### src/rtl/guest_ce_reset_gen.sv
// Fractional clock enables from clk_sys plus a stretched, ce-aligned core reset.
// Optional macro GUEST_CE_PHASE_ALIGN_EN: zero every phase accumulator when the core leaves reset.

module guest_ce_reset_gen #(
    parameter int NUM_CE   = 3,
    parameter int ACC_W    = 16,
    parameter int REQ_W    = 3,
    parameter int RST_HOLD = 16
) (
    input  logic                    clk_sys,
    input  logic                    reset,
    input  logic [REQ_W-1:0]        rst_req,
    input  logic [NUM_CE*ACC_W-1:0] ce_inc,
    input  logic [NUM_CE-1:0]       ce_en,
    output logic [NUM_CE-1:0]       ce_out,
    output logic                    core_reset,
    output logic                    rst_done
);

    localparam int CNT_W = (RST_HOLD < 1) ? 1 : $clog2(RST_HOLD + 1);
    localparam logic [CNT_W-1:0] HOLD_MAX = CNT_W'(RST_HOLD);

    typedef enum logic [1:0] {
        S_ASSERT = 2'd0,
        S_HOLD   = 2'd1,
        S_ALIGN  = 2'd2,
        S_RUN    = 2'd3
    } state_t;

    function automatic logic [ACC_W:0] acc_add(input logic [ACC_W-1:0] acc,
                                               input logic [ACC_W-1:0] inc);
        return {1'b0, acc} + {1'b0, inc};
    endfunction

    logic [REQ_W-1:0]             req_sync_p0;
    logic [REQ_W-1:0]             req_sync_p1;
    logic                         req_s;
    logic [NUM_CE-1:0][ACC_W-1:0] acc_q;
    logic [CNT_W-1:0]             hold_cnt;
    state_t                       state_q;
    state_t                       state_d;
    logic                         release_now;

    // Stage p0/p1: independent two-flop synchroniser per request bit
    always_ff @(posedge clk_sys or posedge reset) begin
        if (reset) begin
            req_sync_p0 <= '0;
            req_sync_p1 <= '0;
        end else begin
            req_sync_p0 <= rst_req;
            req_sync_p1 <= req_sync_p0;
        end
    end

    assign req_s = |req_sync_p1;

    // Phase accumulators: the carry of each add becomes next cycle's enable pulse
    always_ff @(posedge clk_sys or posedge reset) begin
        if (reset) begin
            acc_q  <= '0;
            ce_out <= '0;
        end else begin
            for (int i = 0; i < NUM_CE; i++) begin
                if (ce_en[i]) begin
                    {ce_out[i], acc_q[i]} <= acc_add(acc_q[i], ce_inc[i*ACC_W +: ACC_W]);
                end else begin
                    ce_out[i] <= 1'b0;
                end
`ifdef GUEST_CE_PHASE_ALIGN_EN
                if (release_now) begin
                    acc_q[i] <= '0;
                end
`endif
            end
        end
    end

    always_ff @(posedge clk_sys or posedge reset) begin
        if (reset) begin
            state_q <= S_ASSERT;
        end else begin
            state_q <= state_d;
        end
    end

    // Counter only lives in HOLD; it saturates at RST_HOLD so it can never wrap
    always_ff @(posedge clk_sys or posedge reset) begin
        if (reset) begin
            hold_cnt <= '0;
        end else if (state_q != S_HOLD || req_s) begin
            hold_cnt <= '0;
        end else if (ce_out[0] && hold_cnt != HOLD_MAX) begin
            hold_cnt <= hold_cnt + CNT_W'(1);
        end
    end

    always_comb begin
        state_d = state_q;
        if (req_s) begin
            state_d = S_ASSERT;
        end else begin
            case (state_q)
                S_ASSERT: state_d = S_HOLD;
                S_HOLD:   if (hold_cnt == HOLD_MAX) state_d = S_ALIGN;
                S_ALIGN:  if (ce_out[0]) state_d = S_RUN;
                S_RUN:    state_d = S_RUN;
                default:  state_d = S_ASSERT;
            endcase
        end
    end

    assign release_now = (state_q == S_ALIGN) && (state_d == S_RUN);

    always_comb begin
        core_reset = (state_q != S_RUN);
    end

    // Single-cycle marker coincident with the first cycle of RUN
    always_ff @(posedge clk_sys or posedge reset) begin
        if (reset) begin
            rst_done <= 1'b0;
        end else begin
            rst_done <= release_now;
        end
    end

endmodule

### config.mk
export PLATFORM = asap7
export DESIGN_NAME = guest_ce_reset_gen
export DESIGN_NICKNAME = d
export VERILOG_FILES = /design/src/rtl/guest_ce_reset_gen.sv
export SDC_FILE = /design/constraint.sdc
export NUM_CORES = 1
export LEC_CHECK = 0
export BUFFER_PORTS_ARGS = -buffer_cell BUFx2_ASAP7_75t_R
export CAP_MARGIN = 20
export CORE_MARGIN = 2
export CORE_UTILIZATION = 45
export CORNER = TC
export CTS_BUF_LIST = BUFx8_ASAP7_75t_R BUFx16f_ASAP7_75t_R
export CTS_CLUSTER_SIZE = 24
export DETAILED_ROUTE_END_ITERATION = 16
export GPL_ROUTABILITY_DRIVEN = 0
export HOLD_SLACK_MARGIN = 2.0
export RECOVER_POWER = 50
export SETUP_SLACK_MARGIN = 50.0
export SLEW_MARGIN = 20
export SYNTH_ARGS = -nofsm -noshare
export SYNTH_HDL_FRONTEND = slang
export SYNTH_SLANG_ARGS = --single-unit
export TNS_END_PERCENT = 100
### constraint.sdc
# times in ps, capacitances in fF
create_clock -name clk_sys -period 927 [get_ports clk_sys]
set_input_delay 92.7 -clock clk_sys [delete_from_list [all_inputs] [get_ports clk_sys]]
set_output_delay 92.7 -clock clk_sys [all_outputs]
set_load 1 [all_outputs]
Word-level counts from Yosys, hierarchy flattened
Cells that the tools add are included.
{"block": "totals", "register_bits": 65, "in_bits": 56, "output_inout_bits": 5, "word_cells": 36}
{"block": "op_classes", "n_addsub": 4, "n_eq_ne": 8, "n_mux": 9, "reduce_logical": 6}
{"op": "$add 16x16->17", "count": 3}
{"op": "$mux 5", "count": 2}
{"op": "$pmux 2 s4", "count": 1}
{"op": "$eq 2x2->1 const B", "count": 3}
{"op": "$mux 2", "count": 3}
{"op": "$add 5x1->5 const B", "count": 1}
{"op": "$eq 5x5->1 const B", "count": 1}
{"op": "$ne 5x5->1 const B", "count": 1}
{"op": "$mux 1", "count": 3}
{"op": "$reduce_or 3->1", "count": 1}
{"op": "$eq 2x1->1 const B", "count": 1}
{"op": "$logic_and 1x1->1", "count": 2}
{"op": "$logic_not 2->1", "count": 1}
{"op": "$ne 2x1->1 const B", "count": 1}
{"op": "$ne 2x2->1 const B", "count": 1}
{"op": "$reduce_bool 2->1", "count": 1}
{"op": "$logic_or 1x1->1", "count": 1}

Logic depth before layout (Yosys ltp)
Gate-level depths: netlist of run 1.
{"block": "depth", "word_depth": 6, "ltp_mapped": 10, "depth_no_buf": 10}

Worst setup path after synthesis of run 1
No wires, ideal clock.
{"block": "synth_timing", "path_kind": "input to register", "from": "input port ce_inc[0]", "to": "register acc_q[12] (netlist bit)", "setup_ps": 22.8, "arrival_ps": 355.3, "t_required_ps": 904.2, "slack_ps": 548.9, "stages": 9, "path_buffers": 0, "path_cell_list": "AND2x2 -> FAx1 -> INVx1 -> MAJx2 -> AOI211x1 -> NOR3x1 -> OR5x1 -> OA211x2 -> AOI21x1"}
{"block": "synth_between", "elab_chain_cells": 1}
{"item": "start: declaration", "line": "13", "source": "input logic [NUM_CE*ACC_W-1:0] ce_inc,"}
{"item": "$add 16x16->17", "line": "32", "source": "return {1'b0, acc} + {1'b0, inc};"}
{"item": "end signal: indexed assignment", "line": "65", "source": "{ce_out[i], acc_q[i]} <= acc_add(acc_q[i], ce_inc[i*ACC_W +: ACC_W]);"}
{"item": "end: declaration", "line": "38", "source": "logic [NUM_CE-1:0][ACC_W-1:0] acc_q;"}
No other way between the ends.
A chain may end at the register's enable or synchronous reset.

Worst setup path in the final report of run 1
{"block": "layout_timing", "from": "register acc_q[0] (netlist bit)", "to": "register acc_q[12] (netlist bit)"}
{"block": "layout_between", "elab_chain_cells": 1}
{"item": "$add 16x16->17", "line": "32"}
No other way between the ends.

==> impl_results.md, run 1 <==
- Initial Utilization: 0.459
- Kind of critical path: reg2reg
- Synth async-reset ratio: 1.00
- Crit-path slowest cell: DFFASRHQNx1
- Sequential fraction of design power: 0.251
- Setup crit start kind: register
- CP Data Arrival Time: ~410 ps
- Die area: 332 µm²
- Tcrit/Tclk final: 0.408
- Clock share of power: 0.103
- Synth unique cells: 41
- CP Max Fanout: 5
- Critical Path RT: 962 ps
- Fraction of the mapped netlist area in simple logic gates: 0.294
- Post-synthesis compound-gate area fraction: 0.208
- Post-route insts no fill: 943
- Main combinational cell family by area after synthesis: simple AND/OR/NAND/NOR gates
- Wire per inst: 1.89 µm
- Footprint of the multi-input gates: 61.6 µm²
- Post-synthesis sequential area ratio: 0.270
- Synth Instances: approximately 710
- Xor/xnor cell area share of the yosys netlist: 0.139
- Layout Area Growth over Synthesis: 12.7%
- Max Root-Sink Buffers: 2
- Leak Pwr: 68.3 nW
- Post-DP HPWL: 1390 µm
- Largest area contributor in the netlist: DFFASRHQNx1
- Max incr delay on CP: 63 ps
- CP most frequent cell: INVx1
- Vias in the first global route: 6470
- Port bufs: 60
- Post-synth top area share: 0.270
- Site row count: 52
- Sw frac: 0.408
- RSZ-0062 raised after global routing: no
- Sink Count: between 60 and 70
- Synthesized area: 91.2 µm²
- Crit-path cells: INVx1 > AND2x2 > FAx1 > INVx1 > MAJx2 > AOI211x1 > NOR3x1 > OR5x1 > OA211x2 > AOI21x1
- Final core occ: 0.517
- First-pass GRT wire length: 2930 µm
- Worst Tran Pin Value: 306 ps
- Initial DRT Pass Iterations: 4
- CTS Buf Count: 9
- Clock Latency Late Sink: 54 ps
- Io pins: between 60 and 70
- Post-CTS Repair Setup Buffers: 0
- Post-CTS Resized: 0
- Flops & latches, synth: 65
- Most frequent cell after synthesis: INVx1
- Clock skew: between 3 and 4 ps
- Combinational power share: 0.646
- Share of cells above drive strength 1: 0.385
- Yosys warns: 1
- Adder-Cell Fraction of Synth Area: 0.0341
- Nets: 893
- Cts hold-fix bufs: 0
- CTS H-tree depth: 3
- Outcome: complete, no violations
- Clock Pin Slew Worst Setup and Hold Paths: 15 ps
- Area occupied by registers: roughly 25 µm²
- Crit end category: register
- Routed vias/inst: around 7.1
- Max IR drop VDD: 0.00137 V
- Largest net degree at the start of global routing: 66
- Post-synth top flop: DFFASRHQNx1
- Final Total Pwr: 0.682 mW
- Psw: ~0.28 mW
- Final Hold Fails: 0
- Placed insts: 927
- N_diodes: 0
- Power per cell area: roughly 6600 nW/µm²
- Root Driver: BUFx8
- Core area: 199 µm²
- Die W: between 15 and 20 µm
- Setup TNS: 0 ps
- Minimum clock period: 378 ps
- DR iter-0 viols: 124
- Fill count: 1117
- FMAX: 2650 MHz
- Setup violators final: 0
- # Max-Cap Violations: 0
- Max-slew violation count: 0
- DRT Wirelength: 1780 µm
- TritonCTS clock tree: built
- Hold crit path type: in2reg
- Commonest cells post-synth: INVx1, XNOR2x2, AND2x2, DFFASRHQNx1, NAND2x1
- Syn Area/Cell: 0.129 µm²
- Internal power: a little over 0.4 mW
- Final global-route overflow total: 0
- Vias post-DR: 6742
- Die Y: 18.2 µm
- Synth top area cells: DFFASRHQNx1, XNOR2x2, AND2x2
- Tot GR Track Use: 0.0665
- Residual DRC: 0
- Post-route ant nets: 0
- Slew headroom: 0.0445
[kinds of logic after synthesis]
family,after synthesis
other,1
AO/OA/AOI/OAI,151
flip-flops,65
AND/OR/NAND/NOR,286
adder cells (fa/ha/maj),22
buffers and inverters,104
XOR/XNOR,79
[registers in the layout, summed over array words and instances (netlist names)]
signal	flops
req_sync_p0	3
rst_done	1
ce_out	3
req_sync_p1	3
hold_cnt	5
acc_q	48
state_q	2
[metrics by stage]
| step | setup slack [ps] | cell area (µm²) | hold WS [ps] |
|---|---|---|---|
| detailed placement | 512 | 101 | 47.5 |
| CTS | 549 | 103 | 37.0 |
| global route | 533 | 103 | 35.2 |
| global placement | 517 | 101 | 46.8 |
| floorplan | 549 | 94.0 | 46.6 |
| finish | 549 | 103 | 39.4 |
[placed cells by master (no fill, tap or decap), drive strengths merged, types with 7 or more instances in the layout]
| master | count |
|---|---|
| INV | 100 |
| XNOR2 | 75 |
| BUF | 71 |
| AND2 | 70 |
| DFFASRHQN | 65 |
| TIEHI | 65 |
| NAND2 | 58 |
| OR3 | 40 |
| AND3 | 35 |
| AO21 | 33 |
| OR2 | 22 |
| OA21 | 22 |
| OA211 | 20 |
| MAJ | 19 |
| OAI21 | 16 |
| NOR2 | 14 |
| AND4 | 12 |
| AOI21 | 11 |
| AO22 | 10 |
| NAND3 | 10 |
| OR4 | 10 |
| AO221 | 9 |
| AOI211 | 7 |
| NOR3 | 7 |
[worst max-delay path, delay by kind of cell (launching register included)]
kind                       cells  cell delay [ps]
DFF                            1               63
adders and majority gates      2               63
AOI/OAI and AO/OA              3               91
and+or+nand+nor                3              110
buffers and inverters          2               31
[final timing paths]
check                      slack, ps            from             end  cells after the start
setup / recovery                 549        acc_q[0]       acc_q[12]                     10
hold / removal                    39      rst_req[2]  req_sync_p0[2]                      1
setup reg to reg                 549        acc_q[0]       acc_q[12]                     10
hold reg to reg                   45  req_sync_p0[1]  req_sync_p1[1]                      1
max in group asynchronous        741           reset       acc_q[18]                      3
min in group asynchronous        118           reset        rst_done                      3
[power by group through the flow]
stage               Combinational (mW)  Sequential, mW  Clock (mW)
finish                           0.441           0.172      0.0701
global route                     0.461           0.175      0.0748
CTS                              0.440           0.172      0.0718
detailed placement               0.438           0.174           0
global placement                 0.435           0.173           0
floorplan                        0.400           0.167           0
[area by class of cell]
cell class                 instances  area share
clock buffer                      10      0.0170
clock inverter                     6     0.00312
inverter                          94      0.0407
multi-input combinational        538       0.599
sequential                        65       0.240
tap                              104      0.0295
tie                               65      0.0277
timing repair buffer              61      0.0433
[metal layers]
metal,wire [µm],vias up,GRT usage
M6,0,0,0
M7,0,-,0
M2,704,3747,0.147
M3,859,315,0.132
M4,129,60,0.0207
M5,88,0,0.0251
M1,-,2620,-
Power figures use the tool's default switching activity.
==> inputs of run 2 (changes only) <==
ABC_AREA = 1   (was default)
clock period = 390 ps   (was 927 ps; I/O delays follow)
==> impl_results.md, run 2 <==
- Die area: 336 µm² (was 332 µm²)
- CP Data Arrival Time: 337 ps (was 413 ps)
- Residual DRC: 0 (unchanged)
- RSZ-0062 raised after global routing: no (unchanged)
- N_diodes: 0 (unchanged)
- Post-synthesis sequential area ratio: 0.267 (was 0.270)
- Hold depth: 3 (was 1)
- Nets: 957 (was 893)
- DRT M2 WL: 685 µm (was 704 µm)
- Die Y: 18.3 µm (was 18.2 µm)
- Core area: 200 µm² (was 199 µm²)
- Critical Path RT: 424 ps (was 962 ps)
- DRT Wirelength: 1660 µm (was 1780 µm)
- Crit end category: register (unchanged)
- Layout Area Growth over Synthesis: 13.7% (was 12.7%)
- Crit-path cells: INVx1 > FAx1 > NOR3x1 > NOR2x1 > OA21x2 > XOR2x2 > OAI21x1 (was INVx1 > AND2x2 > FAx1 > INVx1 > MAJx2 > AOI211x1 > NOR3x1 > OR5x1 > OA211x2 > AOI21x1)
- # Max-Cap Violations: 0 (unchanged)
- Crit path depth: 7 (was 10)
- RR Startpoint: acc_q[33] (was acc_q[0])
- Worst hold start: rst_req[1] (was rst_req[2])
- Reg2Reg Depth: 7 (was 10)
- FMAX: 3300 MHz (was 2650 MHz)
- Worst Tran Pin Value: 301 ps (was 306 ps)
- Hold crit path type: in2reg (unchanged)
- Synth unique cells: 32 (was 41)
- Final global-route overflow total: 0 (unchanged)
- Post-synth top area share: 0.267 (was 0.270)
- Setup violators final: 0 (unchanged)
- Die W: 18.3 µm (was 18.2 µm)
- Most frequent cell after synthesis: INVx1 (unchanged)
- Max-slew violation count: 0 (unchanged)
- Commonest non-fill, non-tap cell in the layout: INVx1 (unchanged)
- Sink Count: 65 (unchanged)
- M4 WL: 89 µm (was 129 µm)
- Commonest cells after routing, fill and taps aside: INVx1, NOR2x1, NAND2x1 (was INVx1, XNOR2x2, AND2x2)
- Power per cell area: 16400 nW/µm² (was 6640 nW/µm²)
- Minimum clock period: 303 ps (was 378 ps)
- DR iter-0 viols: 55 (was 124)
- Routed vias/inst: 6.21 (was 7.15)
- Initial Utilization: 0.461 (was 0.459)
- Top delay family on crit path: flip-flops (was simple AND/OR/NAND/NOR gates)
- Yosys warns: 1 (unchanged)
- Flops & latches, synth: 65 (unchanged)
- Largest net degree at the start of global routing: 34 (was 66)
- Vias in the first global route: 6091 (was 6470)
- Setup TNS: 0 ps (unchanged)
- Buffers and inverters on the worst path: 1 (was 2)
- Max Root-Sink Buffers: 2 (unchanged)
- Root Driver: BUFx8 (unchanged)
- Final Total Pwr: 1.72 mW (was 0.682 mW)
- Site row count: 52 (unchanged)
- Outcome: complete, no violations (unchanged)
- Slew headroom: 0.0588 (was 0.0445)
- Leak Pwr: 65.8 nW (was 68.3 nW)
- Max IR drop VDD: 0.00397 V (was 0.00137 V)
- Synthesized area: 92.3 µm² (was 91.2 µm²)
- Clock skew: 4.33 ps (was 3.22 ps)
- Kind of critical path: reg2reg (unchanged)
- Tot GR Track Use: 0.0620 (was 0.0665)
- Number of flip-flops in the largest register: 48 (unchanged)
- Wire per inst: 1.65 µm (was 1.89 µm)
- Synth Instances: 761 (was 708)
- Commonest cells post-synth: INVx1, NOR2x1, NAND2x1, AOI21x1, DFFASRHQNx1 (was INVx1, XNOR2x2, AND2x2, DFFASRHQNx1, NAND2x1)
- Initial DRT Pass Iterations: 4 (unchanged)
- Clock Pin Slew Worst Setup and Hold Paths: 18 ps (was 15 ps)
- TritonCTS clock tree: built (unchanged)
- Largest area contributor in the netlist: DFFASRHQNx1 (unchanged)
- Io pins: 61 (unchanged)
- Share of cells above drive strength 1: 0.214 (was 0.385)
- Post-synth top flop: DFFASRHQNx1 (unchanged)
- Placed Area: 102 µm² (was 101 µm²)
- Post-route ant nets: 0 (unchanged)
- First-pass GRT wire length: 2800 µm (was 2930 µm)
- Fin area: 105 µm² (was 103 µm²)
- M3 wire len: 822 µm (was 859 µm)
- Vias post-DR: 6257 (was 6742)
- Setup crit start kind: register (unchanged)
- Final Hold Fails: 0 (unchanged)
- Synth async-reset ratio: 1.00 (unchanged)
- Top Registers: acc_q (48), hold_cnt (5) (unchanged)
- CTS H-tree depth: 3 (unchanged)
- Clock Latency Late Sink: 56 ps (was 54 ps)
- Largest Register: acc_q (unchanged)
- Port bufs: 60 (unchanged)
- Tcrit/Tclk final: 0.777 (was 0.408)
- Post-CTS Repair Setup Buffers: 0 (unchanged)
- CP Max Fanout: 4 (was 5)
- Worst hold slack: 17.1 ps (was 39.4 ps)
- Post-DP HPWL: 1380 µm (was 1390 µm)
- CP startpoint: acc_q[33] (was acc_q[0])
- Synth top area cells: DFFASRHQNx1, NOR2x1, NAND2x1 (was DFFASRHQNx1, XNOR2x2, AND2x2)
- Final core occ: 0.524 (was 0.517)
- Max incr delay on CP: 74 ps (was 63 ps)
- Crit-path slowest cell: DFFASRHQNx1 (unchanged)
- Syn Area/Cell: 0.121 µm² (was 0.129 µm²)
- CTS Buf Count: 9 (unchanged)
[run 2: changes by cell type after synthesis, sizes merged, moves of 28 or more]
cell   previous run  this run
NOR2             14       123
AOI21            11        77
NAND2            58       122
AND2             70        10
XNOR2            75        26
XOR2              4        52
OAI21            16        55
INV              94       132
OR3              40         6
AND3             35         7
[run 2: worst paths after layout]
| kind | endpoint | slack [ps] |
|---|---|---|
| max in group asynchronous | ce_out[2] | 183 |
| setup / recovery | acc_q[40] | 87 |
| hold reg to reg | req_sync_p1[2] | 46 |
| setup reg to reg | acc_q[40] | 87 |
| min in group asynchronous | acc_q[0] | 61 |
| hold / removal | req_sync_p0[1] | 17 |
[run 2: cell families after synthesis]
group           Yosys count  share of synthesized area
xor+xnor                 78                      0.138
buf+inv                 141                     0.0711
simple gates            281                      0.279
other cells               1                   0.000474
flops                    65                      0.267
compound gates          192                      0.238
fa+ha+maj                 3                    0.00664
[run 2: through the flow]
| stage | setup slack (ps) | std cells |
|---|---|---|
| 2_1_floorplan | 96.8 | 825 |
| 6_report | 87.0 | 1007 |
| 3_5_place_dp | 88.8 | 985 |
| 4_1_cts | 89.7 | 1007 |
| 5_1_grt | 78.7 | 1007 |
| 3_3_place_gp | 91.1 | 985 |
[run 2: layer usage]
layer | part of all wire | GRT usage
M7 | 0 | 0
M6 | 0 | 0
M5 | 0.039 | 0.0199
M4 | 0.054 | 0.0174
M3 | 0.49 | 0.125
M2 | 0.41 | 0.139
[run 2: layout make-up]
class	count	area, µm²
Timing Repair Buffer	71	5.22
Clock inverter	7	0.671
Tap cell	104	3.03
Tie cell	65	2.84
Clock buffer	9	1.57
Sequential cell	65	24.6
Fill cell	1131	95.2
Inverter	132	5.90
Multi-Input combinational cell	554	61.0
[run 2: report_power, final]
group          total [mW]  switching, mW  internal, mW  leakage, nW
Clock               0.179         0.0910        0.0885         2.97
Combinational        1.16          0.681         0.476         51.7
Sequential          0.380         0.0824         0.298         11.1
[run 2: timing repair]
action	in CTS	in global routing
hold buffers	6	0
resized for setup	0	0
hold endpoints to repair	3	0
[run 2: worst min-delay path: stages]
cell   delay [ps]
BUFx2          15
BUFx2          17
BUFx2          17
==> inputs of run 3 (changes only) <==
PLACE_DENSITY = 0.67   (was default)
clock period = 250 ps   (was 390 ps; I/O delays follow)
==> impl_results.md, run 3 (synthesized netlist as in run 2, its figures left out) <==
- Routed vias/inst: 5.84 (was 6.21)
- Vias in the first global route: 6443 (was 6091)
- Wire per inst: 1.48 µm (was 1.65 µm)
- Critical Path RT: 286 ps (was 424 ps)
- Residual DRC: 0 (unchanged)
- N_diodes: 0 (unchanged)
- Hold crit path type: in2reg (unchanged)
- Die area: 336 µm² (unchanged)
- Sink Count: 65 (unchanged)
- Worst hold slack: 5.52 ps (was 17.1 ps)
- Max-slew violation count: 0 (unchanged)
- Clock skew: 3.96 ps (was 4.33 ps)
- Root Driver: BUFx8 (unchanged)
- Share of cells above drive strength 1: 0.351 (was 0.214)
- Slew headroom: 0.306 (was 0.0588)
- Tot GR Track Use: 0.0621 (was 0.0620)
- Final global-route overflow total: 0 (unchanged)
- DRT Wirelength: 1680 µm (was 1660 µm)
- DR iter-0 viols: 103 (was 55)
- M3 wire len: 843 µm (was 822 µm)
- Die W: 18.3 µm (unchanged)
- Crit-path cells: BUFx3 > XOR2x2 > NOR3x1 > OAI21x1 > BUFx6f > XOR2x1 > AO21x1 (was INVx1 > FAx1 > NOR3x1 > NOR2x1 > OA21x2 > XOR2x2 > OAI21x1)
- CP Data Arrival Time: 301 ps (was 337 ps)
- Setup ws final: -14.9 ps (was 87.0 ps)
- Setup violators final: 32 (was 0)
- # Max-Cap Violations: 0 (unchanged)
- Setup crit start kind: register (unchanged)
- Leak Pwr: 82.8 nW (was 65.8 nW)
- CP Max Fanout: 4 (unchanged)
- CTS H-tree depth: 3 (unchanged)
- Crit end category: register (unchanged)
- Nets: 1087 (was 957)
- Clock Pin Slew Worst Setup and Hold Paths: 15 ps (was 18 ps)
- Site row count: 52 (unchanged)
- Number of flip-flops in the largest register: 48 (unchanged)
- First-pass GRT wire length: 2830 µm (was 2800 µm)
- Worst Tran Pin Value: 222 ps (was 301 ps)
- Outcome: complete, but fails checks (was complete, no violations)
- Die Y: 18.3 µm (unchanged)
- Clock Latency Late Sink: 55 ps (was 56 ps)
- Minimum clock period: 265 ps (was 303 ps)
- Port bufs: 60 (unchanged)
- Fill count: 1150 (was 1131)
- Layout Area Growth over Synthesis: 27.3% (was 13.7%)
- Max IR drop VDD: 0.00576 V (was 0.00397 V)
- Largest Register: acc_q (unchanged)
- DRT M2 WL: 690 µm (was 685 µm)
- Io pins: 61 (unchanged)
- Final Hold Fails: 0 (unchanged)
- Core area: 200 µm² (unchanged)
- Final core occ: 0.587 (was 0.524)
- Failing checks: negative setup slack
- Top Registers: acc_q (48), hold_cnt (5) (unchanged)
- Kind of critical path: reg2reg (unchanged)
- Commonest non-fill, non-tap cell in the layout: BUFx3 (was INVx1)
- RSZ-0062 raised after global routing: yes (was no)
- Tcrit/Tclk final: 1.06 (was 0.777)
- Crit-path slowest cell: DFFASRHQNx1 (unchanged)
- Initial DRT Pass Iterations: 4 (unchanged)
- Largest net degree at the start of global routing: 50 (was 34)
- Power per cell area: 26200 nW/µm² (was 16400 nW/µm²)
- Initial Utilization: 0.461 (unchanged)
- FMAX: 3780 MHz (was 3300 MHz)
- TritonCTS clock tree: built (unchanged)
- Post-DP HPWL: 1380 µm (about the same)
- Post-route ant nets: 0 (unchanged)
- CTS Buf Count: 9 (unchanged)
- Max incr delay on CP: 71 ps (was 74 ps)
- Vias post-DR: 6633 (was 6257)
- Commonest cells after routing, fill and taps aside: BUFx3, NAND2x1, NOR2x1 (was INVx1, NOR2x1, NAND2x1)
- M4 WL: 97 µm (was 89 µm)
- Max Root-Sink Buffers: 2 (unchanged)
## run 3: cell count changes in the layout (fill, tap and decap cells not counted), sizes merged
cell	previous run	this run
BUF	80	210
INV	139	137
## run 3: report_power, final
group	internal (mW)	total [mW]	leakage (nW)	switching [mW]
sequential	0.465	0.577	11.1	0.112
clock	0.128	0.246	2.43	0.119
combinational	1.07	2.26	69.3	1.18
total	1.67	3.08	82.8	1.41
## run 3: worst max-delay path: cells and delay by family (launching register included)
family / cells / cell delay, ps
buffers and inverters: 2 / 53
and+or+nand+nor: 1 / 18
xor gates and xnor gates: 2 / 52
DFF: 1 / 71
AOI/OAI and AO/OA: 2 / 51
## run 3: stage by stage
stage	TNS, ps	cells	instance area (µm²)	setup slack (ps)	total power, mW
global route	-566	1135	118	-25.5	3.22
finish	-244	1135	118	-14.9	3.08
floorplan	-194	825	95.5	-22.8	2.25
detailed placement	-293	1088	112	-21.7	2.75
global placement	-244	1088	112	-17.3	2.73
CTS	-241	1119	116	-14.7	3.04
## run 3: metal layers
metal	part of all wire	vias to the layer above	GRT usage
M3	0.50	186	0.128
M2	0.41	3579	0.138
M6	0	0	0
M7	0	-	0
M4	0.058	54	0.0173
M5	0.031	0	0.0177
M1	-	2814	-
## run 3: layout make-up
class,instances,area [µm²],area share
multi-input combinational,554,62.1,0.528
clock inverter,5,0.306,0.00261
timing repair buffer,201,16.8,0.143
tap,104,3.03,0.0258
sequential,65,24.6,0.210
inverter,132,6.24,0.0531
tie,65,2.84,0.0242
clock buffer,9,1.57,0.0134
## run 3: timing repair
item	in CTS	in global routing
pin swaps	33	31
setup buffers	10	15
hold endpoints to repair	19	1
resized for setup	15	21
endpoints found under the setup margin	50	52
hold buffers	7	1
gates cloned	0	0
## run 3: path summary, 6_finish.rpt
kind                                      from        endpoint  slack (ps)  cells past startpoint
min in group asynchronous                reset       acc_q[33]          39                      4
max in group asynchronous                reset       acc_q[23]          40                      5
worst max-delay path                 acc_q[35]       acc_q[38]         -15                      7
worst max register to register       acc_q[35]       acc_q[38]         -15                      7
worst min-delay path                rst_req[2]  req_sync_p0[2]           6                      3
worst min register to register  req_sync_p0[0]  req_sync_p1[0]          47                      1
